### src/rtl/alu_share_pkg.sv
// alu_share_pkg: definitions shared by the ALU time-sharing controller.
//   state_t   : FSM state encoding (IDLE / EXEC / RESP)
//   WIDTH_DEF : default operand/result width
//   SEL_W_DEF : default ALU select width
package alu_share_pkg;

    localparam int WIDTH_DEF = 32;
    localparam int SEL_W_DEF = 4;

    typedef enum logic [1:0] {
        IDLE = 2'd0,
        EXEC = 2'd1,
        RESP = 2'd2
    } state_t;

endpackage

### src/rtl/rr_arbiter.sv
// rr_arbiter: purely combinational round-robin arbiter.
//   req         in  N      request vector
//   last_grant  in  IDX_W  index granted most recently
//   grant       out N      one-hot grant (zero when no request)
//   grant_idx   out IDX_W  encoded winner index
//   grant_valid out 1      some request is being granted
// The search starts at last_grant+1 and wraps, so the most recent winner
// has the lowest priority.
module rr_arbiter #(
    parameter int N     = 2,
    parameter int IDX_W = (N > 1) ? $clog2(N) : 1
) (
    input  logic [N-1:0]     req,
    input  logic [IDX_W-1:0] last_grant,
    output logic [N-1:0]     grant,
    output logic [IDX_W-1:0] grant_idx,
    output logic             grant_valid
);

    logic [IDX_W-1:0] cand;

    always_comb begin
        grant       = '0;
        grant_idx   = '0;
        grant_valid = 1'b0;
        cand        = '0;
        for (int off = 1; off <= N; off++) begin
            cand = IDX_W'((int'(last_grant) + off) % N);
            if (!grant_valid && req[cand]) begin
                grant_valid = 1'b1;
                grant_idx   = cand;
                grant[cand] = 1'b1;
            end
        end
    end

endmodule

### src/rtl/alu_share_ctrl.sv
// alu_share_ctrl: time-shares one combinational ALU between NUM_REQ clients.
//   clk, rst_n           clock (rising edge), async active-low reset
//   req_valid/req_ready  per-requester request handshake (ready one-hot or 0)
//   req_a/req_b/req_sel  packed operands and select, requester i in slice i
//   resp_valid/ready     per-requester response handshake (valid one-hot or 0)
//   resp_data/resp_zero  captured ALU result and zero flag (shared)
//   alu_*                connection to the external ALU instance
//   busy                 high while an operation is in EXEC or RESP
//   op_count             completed operations, wraps
//   dbg_state            current FSM state
// Handshake rule: a transfer happens on a rising edge where valid and ready
// are both high; valid is never withdrawn by this block once raised, while
// ready may be combinational from valid.
module alu_share_ctrl
    import alu_share_pkg::*;
#(
    parameter int NUM_REQ = 2,
    parameter int WIDTH   = WIDTH_DEF,
    parameter int SEL_W   = SEL_W_DEF,
    parameter int CNT_W   = 16
) (
    input  logic                     clk,
    input  logic                     rst_n,
    input  logic [NUM_REQ-1:0]       req_valid,
    output logic [NUM_REQ-1:0]       req_ready,
    input  logic [NUM_REQ*WIDTH-1:0] req_a,
    input  logic [NUM_REQ*WIDTH-1:0] req_b,
    input  logic [NUM_REQ*SEL_W-1:0] req_sel,
    output logic [NUM_REQ-1:0]       resp_valid,
    input  logic [NUM_REQ-1:0]       resp_ready,
    output logic [WIDTH-1:0]         resp_data,
    output logic                     resp_zero,
    output logic [WIDTH-1:0]         alu_input0,
    output logic [WIDTH-1:0]         alu_input1,
    output logic [SEL_W-1:0]         alu_select,
    input  logic [WIDTH-1:0]         alu_output0,
    input  logic                     alu_zero,
    output logic                     busy,
    output logic [CNT_W-1:0]         op_count,
    output logic [1:0]               dbg_state
);

    localparam int IDX_W = (NUM_REQ > 1) ? $clog2(NUM_REQ) : 1;

    state_t            state_q, state_d;
    logic [IDX_W-1:0]  last_grant_q, last_grant_d;
    logic [IDX_W-1:0]  id_q, id_d;
    logic [WIDTH-1:0]  a_q, a_d;
    logic [WIDTH-1:0]  b_q, b_d;
    logic [SEL_W-1:0]  sel_q, sel_d;
    logic [WIDTH-1:0]  res_q, res_d;
    logic              zf_q, zf_d;
    logic [CNT_W-1:0]  op_count_q, op_count_d;

    logic [NUM_REQ-1:0] arb_grant;
    logic [IDX_W-1:0]   arb_idx;
    logic               arb_valid;

    rr_arbiter #(
        .N     (NUM_REQ),
        .IDX_W (IDX_W)
    ) u_arb (
        .req         (req_valid),
        .last_grant  (last_grant_q),
        .grant       (arb_grant),
        .grant_idx   (arb_idx),
        .grant_valid (arb_valid)
    );

    always_ff @(posedge clk or negedge rst_n) begin
        if (!rst_n) begin
            state_q      <= IDLE;
            last_grant_q <= IDX_W'(NUM_REQ - 1);
            id_q         <= '0;
            a_q          <= '0;
            b_q          <= '0;
            sel_q        <= '0;
            res_q        <= '0;
            zf_q         <= 1'b0;
            op_count_q   <= '0;
        end else begin
            state_q      <= state_d;
            last_grant_q <= last_grant_d;
            id_q         <= id_d;
            a_q          <= a_d;
            b_q          <= b_d;
            sel_q        <= sel_d;
            res_q        <= res_d;
            zf_q         <= zf_d;
            op_count_q   <= op_count_d;
        end
    end

    always_comb begin
        state_d      = state_q;
        last_grant_d = last_grant_q;
        id_d         = id_q;
        a_d          = a_q;
        b_d          = b_q;
        sel_d        = sel_q;
        res_d        = res_q;
        zf_d         = zf_q;
        op_count_d   = op_count_q;
        case (state_q)
            IDLE: begin
                // In IDLE the arbiter's grant is req_ready, so a valid
                // grant is by construction a completed request handshake.
                if (arb_valid) begin
                    id_d    = arb_idx;
                    a_d     = req_a[arb_idx*WIDTH +: WIDTH];
                    b_d     = req_b[arb_idx*WIDTH +: WIDTH];
                    sel_d   = req_sel[arb_idx*SEL_W +: SEL_W];
                    state_d = EXEC;
                end
            end
            EXEC: begin
                res_d   = alu_output0;
                zf_d    = alu_zero;
                state_d = RESP;
            end
            RESP: begin
                // Only the owning requester's ready bit completes the response.
                if (resp_ready[id_q]) begin
                    last_grant_d = id_q;
                    op_count_d   = op_count_q + CNT_W'(1);
                    state_d      = IDLE;
                end
            end
            default: state_d = IDLE;
        endcase
    end

    assign req_ready  = (state_q == IDLE) ? arb_grant : '0;
    assign resp_valid = (state_q == RESP) ? (NUM_REQ'(1) << id_q) : '0;
    assign resp_data  = res_q;
    assign resp_zero  = zf_q;
    assign alu_input0 = a_q;
    assign alu_input1 = b_q;
    assign alu_select = sel_q;
    assign busy       = (state_q != IDLE);
    assign op_count   = op_count_q;
    assign dbg_state  = state_q;

endmodule

### config.mk
export PLATFORM = ihp-sg13g2
export DESIGN_NAME = alu_share_ctrl
export DESIGN_NICKNAME = d
export VERILOG_FILES = /design/src/rtl/alu_share_pkg.sv /design/src/rtl/rr_arbiter.sv /design/src/rtl/alu_share_ctrl.sv
export SDC_FILE = /design/constraint.sdc
export NUM_CORES = 1
export LEC_CHECK = 0
export ABC_CLOCK_PERIOD_IN_PS = 1700
export BUFFER_PORTS_ARGS = -buffer_cell sg13g2_buf_2
export CELL_PAD_IN_SITES_DETAIL_PLACEMENT = 1
export CELL_PAD_IN_SITES_GLOBAL_PLACEMENT = 1
export CORE_MARGIN = 35
export CORE_UTILIZATION = 39
export DETAILED_ROUTE_END_ITERATION = 6
export MAX_ROUTING_LAYER = Metal4
export PLACE_DENSITY = 0.83
export SLEW_MARGIN = 20
export SYNTH_ARGS = -nofsm -noshare
export SYNTH_HDL_FRONTEND = slang
export SYNTH_HIERARCHICAL = 1
export SYNTH_SLANG_ARGS = --single-unit
### constraint.sdc
create_clock -name clk -period 1.7 [get_ports clk]
set_input_delay 0.255 -clock clk [delete_from_list [all_inputs] [get_ports clk]]
set_output_delay 0.255 -clock clk [all_outputs]
set_load 0.05 [all_outputs]
==> out/results.tsv, run 1 <==
stage	metric	value	unit
setup_path	crit_family	simple AND/OR/NAND/NOR gates	
drt	viasPerCell	5.725	
drt	num_vias	5301	
synth	yosysMostFrequentCell	dfrbpq_1	
setup_path	cp.arrival	1250	ps
timing	hold_viol	0	
final_layout	multi_input_area	0.003593	mm^2
floorplan	core_area	0.02470	mm^2
timing	drv_fanout	1	
status	violations	fanout limit	
timing	drv_slew	0	
place	gp_congestion	0.7945	
setup_path	cp_max_fo	6	
floorplan	die-area	0.05266	mm^2
global_route	gr-total-overflow	0	
clock_network	htreeDepth	5	
setup_path	cp-end-kind	output port	
drt	drt-pass1-iter-count	4	
place	hpwl	29630	um
setup_path	critical_path_cell_count	4	
setup_path	path_cells	nor2b_1, buf_1, nor2b_1, buf_2	
clock_network	cts.reportedPaths.clkPinSlew	20	ps
clock_network	cts_tree	done	
final_layout	final_nets	1096	
pwr	p_leak	661.9	nW
clock_network	cts-root-buf	buf_8	
pwr	ir_drop	14.16	mV
final_layout	num_antenna_cells	0	
final_layout	drive_gt1_frac	0.3909	
timing	worst_pin_slew	454.3	ps
clock_network	cts_num_sinks	121	
timing	finalClockSkew	10.72	ps
synth	ys_ff_latch	121	
timing	fmax	664.7	MHz
clock_network	postCtsHoldBufs	0	
final_layout	area_growth	45.84	%
pwr	power	15.27	mW
global_route	first_global_vias	5775	
final_layout	post-route-util	0.5857	
drt	drtAntennaViolNets	0	
timing	hold_ws	83.39	ps
global_route	antenna_found_initial	0	
synth	syn_area_per_cell	18.72	um^2
hold_path	hp-class	in2reg	
synth	synth_area_leaders	dfrbpq_1 60%, nor2b_1 6.5%, a21oi_1 6.4%	
setup_path	cp_slowest_cell	dfrbpq_1	
clock_network	postCtsSetupRepairBufs	0	
clock_network	cts_resized	0	
timing	tns	0	ps
synth	synth_warnings	4	
floorplan	rows	41	
synth	synthesis.area	0.009919	mm^2
setup_path	cp.required	1440	ps
setup_path	path_common_cell	nor2b_1	
timing	rsz0062_at_grt	false	
synth	syn_nets	705	
synth	synth.distinct_cells	24	
status	status	finished with violations	
clock_network	cts_buffer_depth	3	
pwr	powerDensity	1055	mW/mm^2
floorplan	die_w	229.5	um
floorplan	n_tap_cell	0	
setup_path	reg2reg_depth	4	
synth	synthTopCellsByCount	121 x dfrbpq_1, 73 x nand2_1, 71 x nor2b_1, 70 x a21oi_1, 69 x o21ai_1	
global_route	grt_pass1_wl	50260	um
synth	ys.flop_type	dfrbpq_1	
setup_path	startpoint_type	register	
global_route	grt_max_degree	17	
final_layout	fillCellCount	1623	
clock_network	clock_latency	370	ps
drt	drt_iter0_drc	277	
drt	wl_per_cell	39.32	um
floorplan	io_pins	299	
hold_path	min_delay_path_depth	2	
place	io_buffers	298	
setup_path	critPathMaxStageDelay	210	ps
global_route	track_usage	0.1240	
setup_path	critPathKind	reg2out	
timing	min_period	1504	ps
final_layout	final-seq-area	0.005928	mm^2
synth	synth_cells	530	
floorplan	die_h	229.5	um
synth	yosys.area.top_type_share	0.5976	
synth	seq_area_frac_synth	0.5976	
drt	drcViolationCount	0	
drt	routed_wl	36410	um
job	cap_violations	0	
floorplan	start_util	0.4016	
timing	finalCritPeriodShare	0.8850	
timing	maxSlewHeadroom	0.8188	
setup_path	path_buf_inv	2	
clock_network	cts-buffers-inserted	49	
synth	synth_top_area_cell	dfrbpq_1	
timing	setup_viol	0	
-- worst reg2reg max path: cells and delay by family, from the launching register on --
kind | cells | stage delay [ps]
AND/OR/NAND/NOR | 3 | 790
XOR/XNOR | 1 | 150
flip-flops | 1 | 210
-- per-stage QoR --
stage	setup slack [ps]	instances	area [um^2]
finish	195.5	926	14470
detailed placement	426.9	870	12920
floorplan	492.1	530	9919
global placement	481.4	868	12910
global route	117.0	926	14470
CTS	198.4	926	14470
-- final timing paths --
kind	end	slack [ps]	from
max	resp_valid[0]	200	dbg_state[1]$_DFFE_PN0P_
min	resp_data[17]$_DFFE_PN0P_	80	alu_output0[17]
min in group asynchronous	resp_data[10]$_DFFE_PN0P_	330	rst_n
min reg2reg	alu_input1[31]$_DFFE_PN0P_	280	alu_input1[31]$_DFFE_PN0P_
max reg2reg	op_count[11]$_DFFE_PN0P_	430	dbg_state[1]$_DFFE_PN0P_
max in group asynchronous	alu_input1[18]$_DFFE_PN0P_	1040	rst_n
-- layer usage --
metal / up-vias / track usage / share of wire / wire length [um]
Metal1: 2675 / - / - / -
Metal2: 2574 / 0.2203 / 0.53 / 19240
Metal3: 52 / 0.1439 / 0.46 / 16600
Metal4: 0 / 0.002730 / 0.016 / 573
Metal5: - / - / 0 / 0
-- registers in the layout, summed over array words and instances, names as in the netlist --
signal and count:
alu_input0 32, alu_input1 32, resp_data 32, op_count 16, alu_select 4, dbg_state 2, id_q 1, last_grant_q 1
resp_zero 1
-- area by class of cell --
| cell class | instances | share of cell area |
|---|---|---|
| inverter | 8 | 0.003010 |
| clock inverter | 7 | 0.002634 |
| multi-input combinational | 363 | 0.2483 |
| clock buffer | 49 | 0.1040 |
| sequential | 121 | 0.4098 |
| timing repair buffer | 378 | 0.2323 |
-- report_power, final --
group | switching [mW] | internal [mW] | total [mW]
clock network | 1.11 | 2.80 | 3.91
logic | 3.71 | 1.62 | 5.33
registers | 0.462 | 5.57 | 6.03
total | 5.28 | 9.98 | 15.3
-- layout by cell type (no fill, tap or decap), drive strengths merged, types with 6 or more instances in the layout --
cell type and count:
xnor2 10, xor2 6, dfrbpq 121, inv 15
nand2 73, a21oi 70, and2 7, nor2b 71
mux2 35, buf 427, o21ai 69
-- kinds of logic (layout without fill, tap and decap cells) --
group           after synthesis  in the layout  share of synthesized area
compound gates              141            141                     0.1297
xor+xnor                     16             16                    0.02341
buf+inv                      46            442                    0.04024
flops                       121            121                     0.5976
mux                          35             35                    0.06402
simple gates                171            171                     0.1451
Note: power is estimated with default switching activity, not from simulation.
==> inputs of run 2 (changes only) <==
- ABC_AREA: not set -> 1
- PLACE_DENSITY: 0.83 -> not set
- PLACE_DENSITY_LB_ADDON: not set -> 0.1
==> out/results.tsv, run 2 <==
stage	metric	value	unit	change
drt	metal2_length	18250	um	-5.2%
timing	fmax	667.1	MHz	+0.36%
drt	viasPerCell	5.489		-4.1%
setup_path	cp.required	1940	ps	+500 ps
global_route	first_global_vias	5737		-0.66%
floorplan	rows	41		unchanged
place	dpl_cell_area	0.01302	mm^2	+0.73%
pwr	clkPwrFrac	0.256		about the same
final_layout	final_nets	1113		+1.6%
timing	min_period	1499	ps	-5.381 ps
timing	drv_fanout	1		unchanged
synth	synthTopCellsByCount	121 x dfrbpq_1, 73 x a21oi_1, 73 x o21ai_1, 71 x nor2_1, 69 x nand2b_1		
clock_network	htreeDepth	5		unchanged
clock_network	cts_num_sinks	121		unchanged
clock_network	cts_buffer_depth	3		unchanged
final_layout	area_growth	48.56	%	
synth	synth_warnings	4		unchanged
drt	drt-pass1-iter-count	4		unchanged
clock_network	cts-root-buf	buf_8		
drt	wl_metal3	15670	um	-5.6%
clock_network	postCtsSetupRepairBufs	0		unchanged
job	cap_violations	0		unchanged
synth	yosys.area.top_type_share	0.6048		+0.007190
floorplan	start_util	0.3993		-0.002370
clock_network	cts_tree	done		
pwr	swShare	0.3468		+0.0007255
synth	synth.distinct_cells	22		-8.3%
pwr	p_leak	650.9	nW	-1.7%
timing	finalCritPeriodShare	0.8818		-0.003165
status	violations	fanout limit		
clock_network	cts-buffers-inserted	49		unchanged
place	io_buffers	298		unchanged
setup_path	r2r-start	op_count[0]$_DFFE_PN0P_		
place	hpwl	28830	um	-2.7%
pwr	powerDensity	1051	mW/mm^2	-0.38%
timing	drv_slew	0		unchanged
timing	worst_pin_slew	244.0	ps	-210.3 ps
drt	num_vias	5176		-2.4%
global_route	grt_max_degree	17		unchanged
pwr	internal-power	9.998	mW	+0.16%
drt	routed-wl-metal4	650	um	+13%
synth	synth_top_area_cell	dfrbpq_1		
floorplan	core_area	0.02455	mm^2	-0.60%
final_layout	drive_gt1_frac	0.3955		+0.004617
synth	ys_ff_latch	121		unchanged
drt	routed_wl	34570	um	-5.1%
floorplan	die-area	0.05223	mm^2	-0.83%
synth	synthesis.area	0.009801	mm^2	-1.2%
synth	synth_cells	535		+0.94%
final_layout	post-route-util	0.5931		+0.007393
synth	syn_area_per_cell	18.32	um^2	-2.1%
setup_path	cp_max_fo	5		-1
clock_network	clock_latency	370	ps	about the same
clock_network	postCtsHoldBufs	0		unchanged
setup_path	cp_slowest_cell	dfrbpq_1		
setup_path	cp.arrival	1740	ps	+490 ps
global_route	track_usage	0.1180		-0.006016
drt	drt_iter0_drc	192		-31%
pwr	p_sw	5.309	mW	+0.48%
setup_path	path_buf_inv	0		-2
hold_path	hp-class	in2reg		
synth	synth_area_leaders	dfrbpq_1 60%, a21oi_1 6.8%, o21ai_1 6.8%		
timing	hold_viol	0		unchanged
floorplan	die_h	228.5	um	-0.41%
synth	syn_nets	710		+0.71%
timing	maxSlewHeadroom	0.9027		+0.08389
final_layout	fillCellCount	1628		+0.31%
timing	rsz0062_at_grt	false		
setup_path	critPathMaxStageDelay	240	ps	+30 ps
global_route	antenna_found_initial	0		unchanged
timing	setup_viol	0		unchanged
timing	hold_ws	82.66	ps	-0.7295 ps
setup_path	critPathKind	reg2reg		
setup_path	path_cells	nand2_2, nor2_1, nand3_1, nor3_2, nand4_1, nor3_2, nand3_1, xnor2_1		
synth	ys.flop_type	dfrbpq_1		
drt	drcViolationCount	0		unchanged
final_layout	num_antenna_cells	0		unchanged
status	status	finished with violations		
final_layout	layout_commonest_cell	buf_2		
floorplan	die_w	228.5	um	-0.41%
setup_path	cp-end-kind	register		
drt	drtAntennaViolNets	0		unchanged
global_route	gr-total-overflow	0		unchanged
timing	tns	0	ps	unchanged
synth	yosysMostFrequentCell	dfrbpq_1		
timing	finalClockSkew	11.72	ps	+1.006 ps
final_layout	layout_common_cells	307 x buf_2, 121 x dfrbpq_1, 73 x o21ai_1, 73 x a21oi_1, 73 x buf_1		
global_route	grt_pass1_wl	47790	um	-4.9%
clock_network	cts.reportedPaths.clkPinSlew	20	ps	about the same
pwr	pwr-share-comb	0.355		+0.006
pwr	ir_drop	9.766	mV	-31%
final_layout	stdcell_area	0.01456	mm^2	+0.65%
setup_path	crit_family	simple AND/OR/NAND/NOR gates		
floorplan	io_pins	299		unchanged
clock_network	cts_resized	0		unchanged
pwr	sequentialPowerShare	0.390		-0.005
setup_path	startpoint_type	register		
synth	seq_area_frac_synth	0.6048		+0.007190
hold_path	hp-start	alu_output0[1]		
place	gp_congestion	0.7664		-3.5%
drt	wl_per_cell	36.66	um	-6.8%
pwr	power	15.31	mW	+0.27%
floorplan	n_tap_cell	0		unchanged
setup_path	crit_start	op_count[0]$_DFFE_PN0P_		
run 2: power by group through the flow:
stage                     clock [mW]  combinational, mW  sequential (mW)
final                           3.91               5.43             5.96
after global routing            4.09               5.80             6.06
after CTS                       3.95               5.50             5.97
after detailed placement           0               5.45             5.98
after global placement             0               5.35             5.92
after floorplan                    0               1.44             7.85
run 2: final cells by class:
class | count | area [um^2] | share of cell area
Sequential cell | 121 | 5928 | 0.4071
Clock buffer | 49 | 1504 | 0.1033
Clock inverter | 7 | 38.10 | 0.002617
Multi-Input combinational cell | 361 | 3509 | 0.2410
Timing Repair Buffer | 387 | 3471 | 0.2384
Inverter | 18 | 110.7 | 0.007601
run 2: cells by family (layout without fill, tap and decap cells):
kind of cell           count (synthesis)  count (layout)  synth area share
XOR/XNOR                               9               9           0.01333
flip-flops                           121             121            0.6048
multiplexers                          33              33           0.06109
AND/OR/NAND/NOR                      171             171            0.1455
buffers and inverters                 53             461           0.03721
AO/OA/AOI/OAI                        148             148            0.1381
run 2: path summary, 6_finish.rpt:
| check | slack, ps | to | cells after the start |
|---|---|---|---|
| worst min-delay path | 80 | resp_data[1]$_DFFE_PN0P_ | 2 |
| worst max register to register | 200 | op_count[15]$_DFFE_PN0P_ | 8 |
| max in group asynchronous | 1040 | resp_data[19]$_DFFE_PN0P_ | 4 |
| min in group asynchronous | 140 | op_count[6]$_DFFE_PN0P_ | 1 |
| worst max-delay path | 200 | op_count[15]$_DFFE_PN0P_ | 8 |
| worst min register to register | 300 | op_count[10]$_DFFE_PN0P_ | 1 |
run 2: routing by layer:
layer / vias to the layer above / GRT usage / share of wire
Metal5: - / - / 0
Metal3: 44 / 0.1403 / 0.45
Metal4: 0 / 0.001496 / 0.019
Metal2: 2433 / 0.2065 / 0.53
Metal1: 2699 / - / -
run 2: worst reg2reg max path, stage delays in order (launching register included):
cell and delay (ps):
dfrbpq_1 240, nand2_2 60, nor2_1 120, nand3_1 150, nor3_2 120, nand4_1 210
nor3_2 210, nand3_1 160, xnor2_1 120
run 2: per-stage QoR:
stage               worst slack (ps)  std cells
floorplan                      158.5        535
global placement               246.0        887
detailed placement             195.2        887
CTS                            186.7        943
global route                   3.628        943
finish                         200.9        943
==> inputs of run 3 (changes only) <==
- PLACE_DENSITY: not set -> 0.95
- PLACE_DENSITY_LB_ADDON: 0.1 -> not set
==> out/results.tsv, run 3 (synthesis gave the netlist of run 2 again) <==
stage	metric	value	unit	change
setup_path	startpoint_type	register		
clock_network	clock_latency	370	ps	about the same
clock_network	cts_tree	done		
timing	drv_fanout	1		unchanged
place	preCtsSetupSlack	234.2	ps	+38.94 ps
setup_path	cp.required	1940	ps	about the same
pwr	pwr-share-comb	0.352		-0.003
floorplan	die-area	0.05223	mm^2	unchanged
timing	setup_viol	0		unchanged
hold_path	hp-class	in2reg		
floorplan	die_w	228.5	um	unchanged
drt	wl_per_cell	36.67	um	about the same
timing	hold_viol	0		unchanged
timing	rsz0062_at_grt	false		
place	dp.cells	880		-0.79%
drt	viasPerCell	5.610		+2.2%
final_layout	final_nets	1106		-0.63%
floorplan	n_tap_cell	0		unchanged
drt	routed_wl	34320	um	-0.71%
floorplan	start_util	0.3993		unchanged
pwr	ir_drop	11.43	mV	+17%
setup_path	path_cells	nand2_2, nor2_1, nand3_1, nor3_2, nand4_1, nor3_2, nand3_1, xnor2_1		
drt	drt-pass1-iter-count	4		unchanged
timing	finalClockSkew	8.866	ps	-2.857 ps
final_layout	fillCellCount	1646		+1.1%
timing	tns	0	ps	unchanged
clock_network	postCtsHoldBufs	0		unchanged
drt	drt_iter0_drc	161		-16%
clock_network	cts_num_sinks	121		unchanged
place	gp_congestion	0.7523		-1.8%
timing	fmax	687.4	MHz	+3.1%
job	cap_violations	0		unchanged
pwr	p_leak	651.9	nW	+0.15%
final_layout	layout.cells.non_filler	936		-0.74%
setup_path	cp_slowest_cell	dfrbpq_1		
place	io_buffers	298		unchanged
timing	drv_slew	0		unchanged
timing	finalCritPeriodShare	0.8557		-0.02613
setup_path	critPathKind	reg2reg		
pwr	p_sw	5.273	mW	-0.66%
setup_path	cp.arrival	1690	ps	-50 ps
clock_network	cts.reportedPaths.clkPinSlew	20	ps	about the same
pwr	swShare	0.3466		about the same
drt	num_vias	5251		+1.4%
timing	worst_pin_slew	269.4	ps	+25.43 ps
place	hpwl	28180	um	-2.3%
setup_path	critPathMaxStageDelay	230	ps	about the same
pwr	powerDensity	1052	mW/mm^2	about the same
global_route	grt_max_degree	17		unchanged
timing	maxSlewHeadroom	0.8926		-0.01014
clock_network	cts-buffers-inserted	49		unchanged
global_route	gr-total-overflow	0		unchanged
final_layout	multi_input_area	0.003509	mm^2	unchanged
global_route	grt_pass1_wl	47680	um	-0.23%
pwr	clkPwrFrac	0.257		about the same
global_route	track_usage	0.1169		-0.001147
global_route	first_global_vias	5585		-2.6%
setup_path	cp-end-kind	register		
setup_path	path_buf_inv	0		unchanged
clock_network	postCtsSetupRepairBufs	0		unchanged
clock_network	htreeDepth	5		unchanged
pwr	power	15.21	mW	-0.61%
pwr	sequentialPowerShare	0.391		about the same
drt	drcViolationCount	0		unchanged
floorplan	rows	41		unchanged
final_layout	num_antenna_cells	0		unchanged
floorplan	core_area	0.02455	mm^2	unchanged
drt	drtAntennaViolNets	0		unchanged
status	status	finished with violations		
timing	min_period	1455	ps	-44.43 ps
setup_path	crit_family	simple AND/OR/NAND/NOR gates		
floorplan	io_pins	299		unchanged
floorplan	die_h	228.5	um	unchanged
final_layout	layout_common_cells	307 x buf_2, 121 x dfrbpq_1, 73 x o21ai_1, 73 x a21oi_1, 71 x nor2_1		
status	violations	fanout limit		
global_route	antenna_found_initial	0		unchanged
final_layout	post-route-util	0.5891		-0.004065
clock_network	cts_buffer_depth	3		unchanged
timing	fin_ws	245.3	ps	+44.43 ps
final_layout	area_growth	47.54	%	
clock_network	cts-root-buf	buf_8		
final_layout	final-seq-area	0.005928	mm^2	unchanged
clock_network	cts_resized	0		unchanged
pwr	internal-power	9.939	mW	-0.58%
setup_path	cp_max_fo	5		unchanged
final_layout	drive_gt1_frac	0.3953		about the same
final_layout	layout_commonest_cell	buf_2		
## run 3: cell types whose count changed in the layout (fill, tap and decap cells not counted)
| cell | change |
|---|---|
| buf_1 | -4 |
| buf_8 | -3 |
## run 3: stage by stage
step | hold slack, ps | area [um^2]
3_3_place_gp | 285.6 | 12920
6_report | 85.59 | 14460
2_1_floorplan | 267.9 | 9801
4_1_cts | 63.67 | 14460
5_1_grt | 41.33 | 14460
3_5_place_dp | 290.6 | 12920
## run 3: path summary, 6_finish.rpt
kind | to | slack [ps] | cells past startpoint | start
worst min register to register | op_count[5]$_DFFE_PN0P_ | 290 | 1 | op_count[5]$_DFFE_PN0P_
worst min-delay path | resp_data[10]$_DFFE_PN0P_ | 90 | 2 | alu_output0[10]
max in group asynchronous | op_count[13]$_DFFE_PN0P_ | 1000 | 3 | rst_n
worst max-delay path | op_count[15]$_DFFE_PN0P_ | 250 | 8 | op_count[0]$_DFFE_PN0P_
min in group asynchronous | op_count[1]$_DFFE_PN0P_ | 300 | 2 | rst_n
worst max register to register | op_count[15]$_DFFE_PN0P_ | 250 | 8 | op_count[0]$_DFFE_PN0P_
## run 3: worst register-to-register path, stage by stage, from the launching register on
cell and delay, ps:
dfrbpq_1 230, nand2_2 60, nor2_1 120, nand3_1 140, nor3_2 110, nand4_1 220, nor3_2 200, nand3_1 150
xnor2_1 120
## run 3: cell type report
| type | count | area share |
|---|---|---|
| Sequential cell | 121 | 0.4099 |
| Clock inverter | 7 | 0.002635 |
| Clock buffer | 49 | 0.1040 |
| Timing Repair Buffer | 380 | 0.2331 |
| Inverter | 18 | 0.007654 |
| Multi-Input combinational cell | 361 | 0.2427 |
## run 3: power groups by stage
stage                     Sequential, mW  Clock, mW  Combinational, mW
final                               5.94       3.91               5.36
after global routing                6.04       4.11               5.69
after CTS                           5.95       3.95               5.42
after detailed placement            5.96          0               5.35
after global placement              5.92          0               5.23
after floorplan                     7.85          0               1.44
## run 3: routing by layer
metal | wire [um] | track usage
Metal2 | 20200 | 0.2244
Metal4 | 173 | 0
Metal5 | 0 | -
Metal3 | 13950 | 0.1243
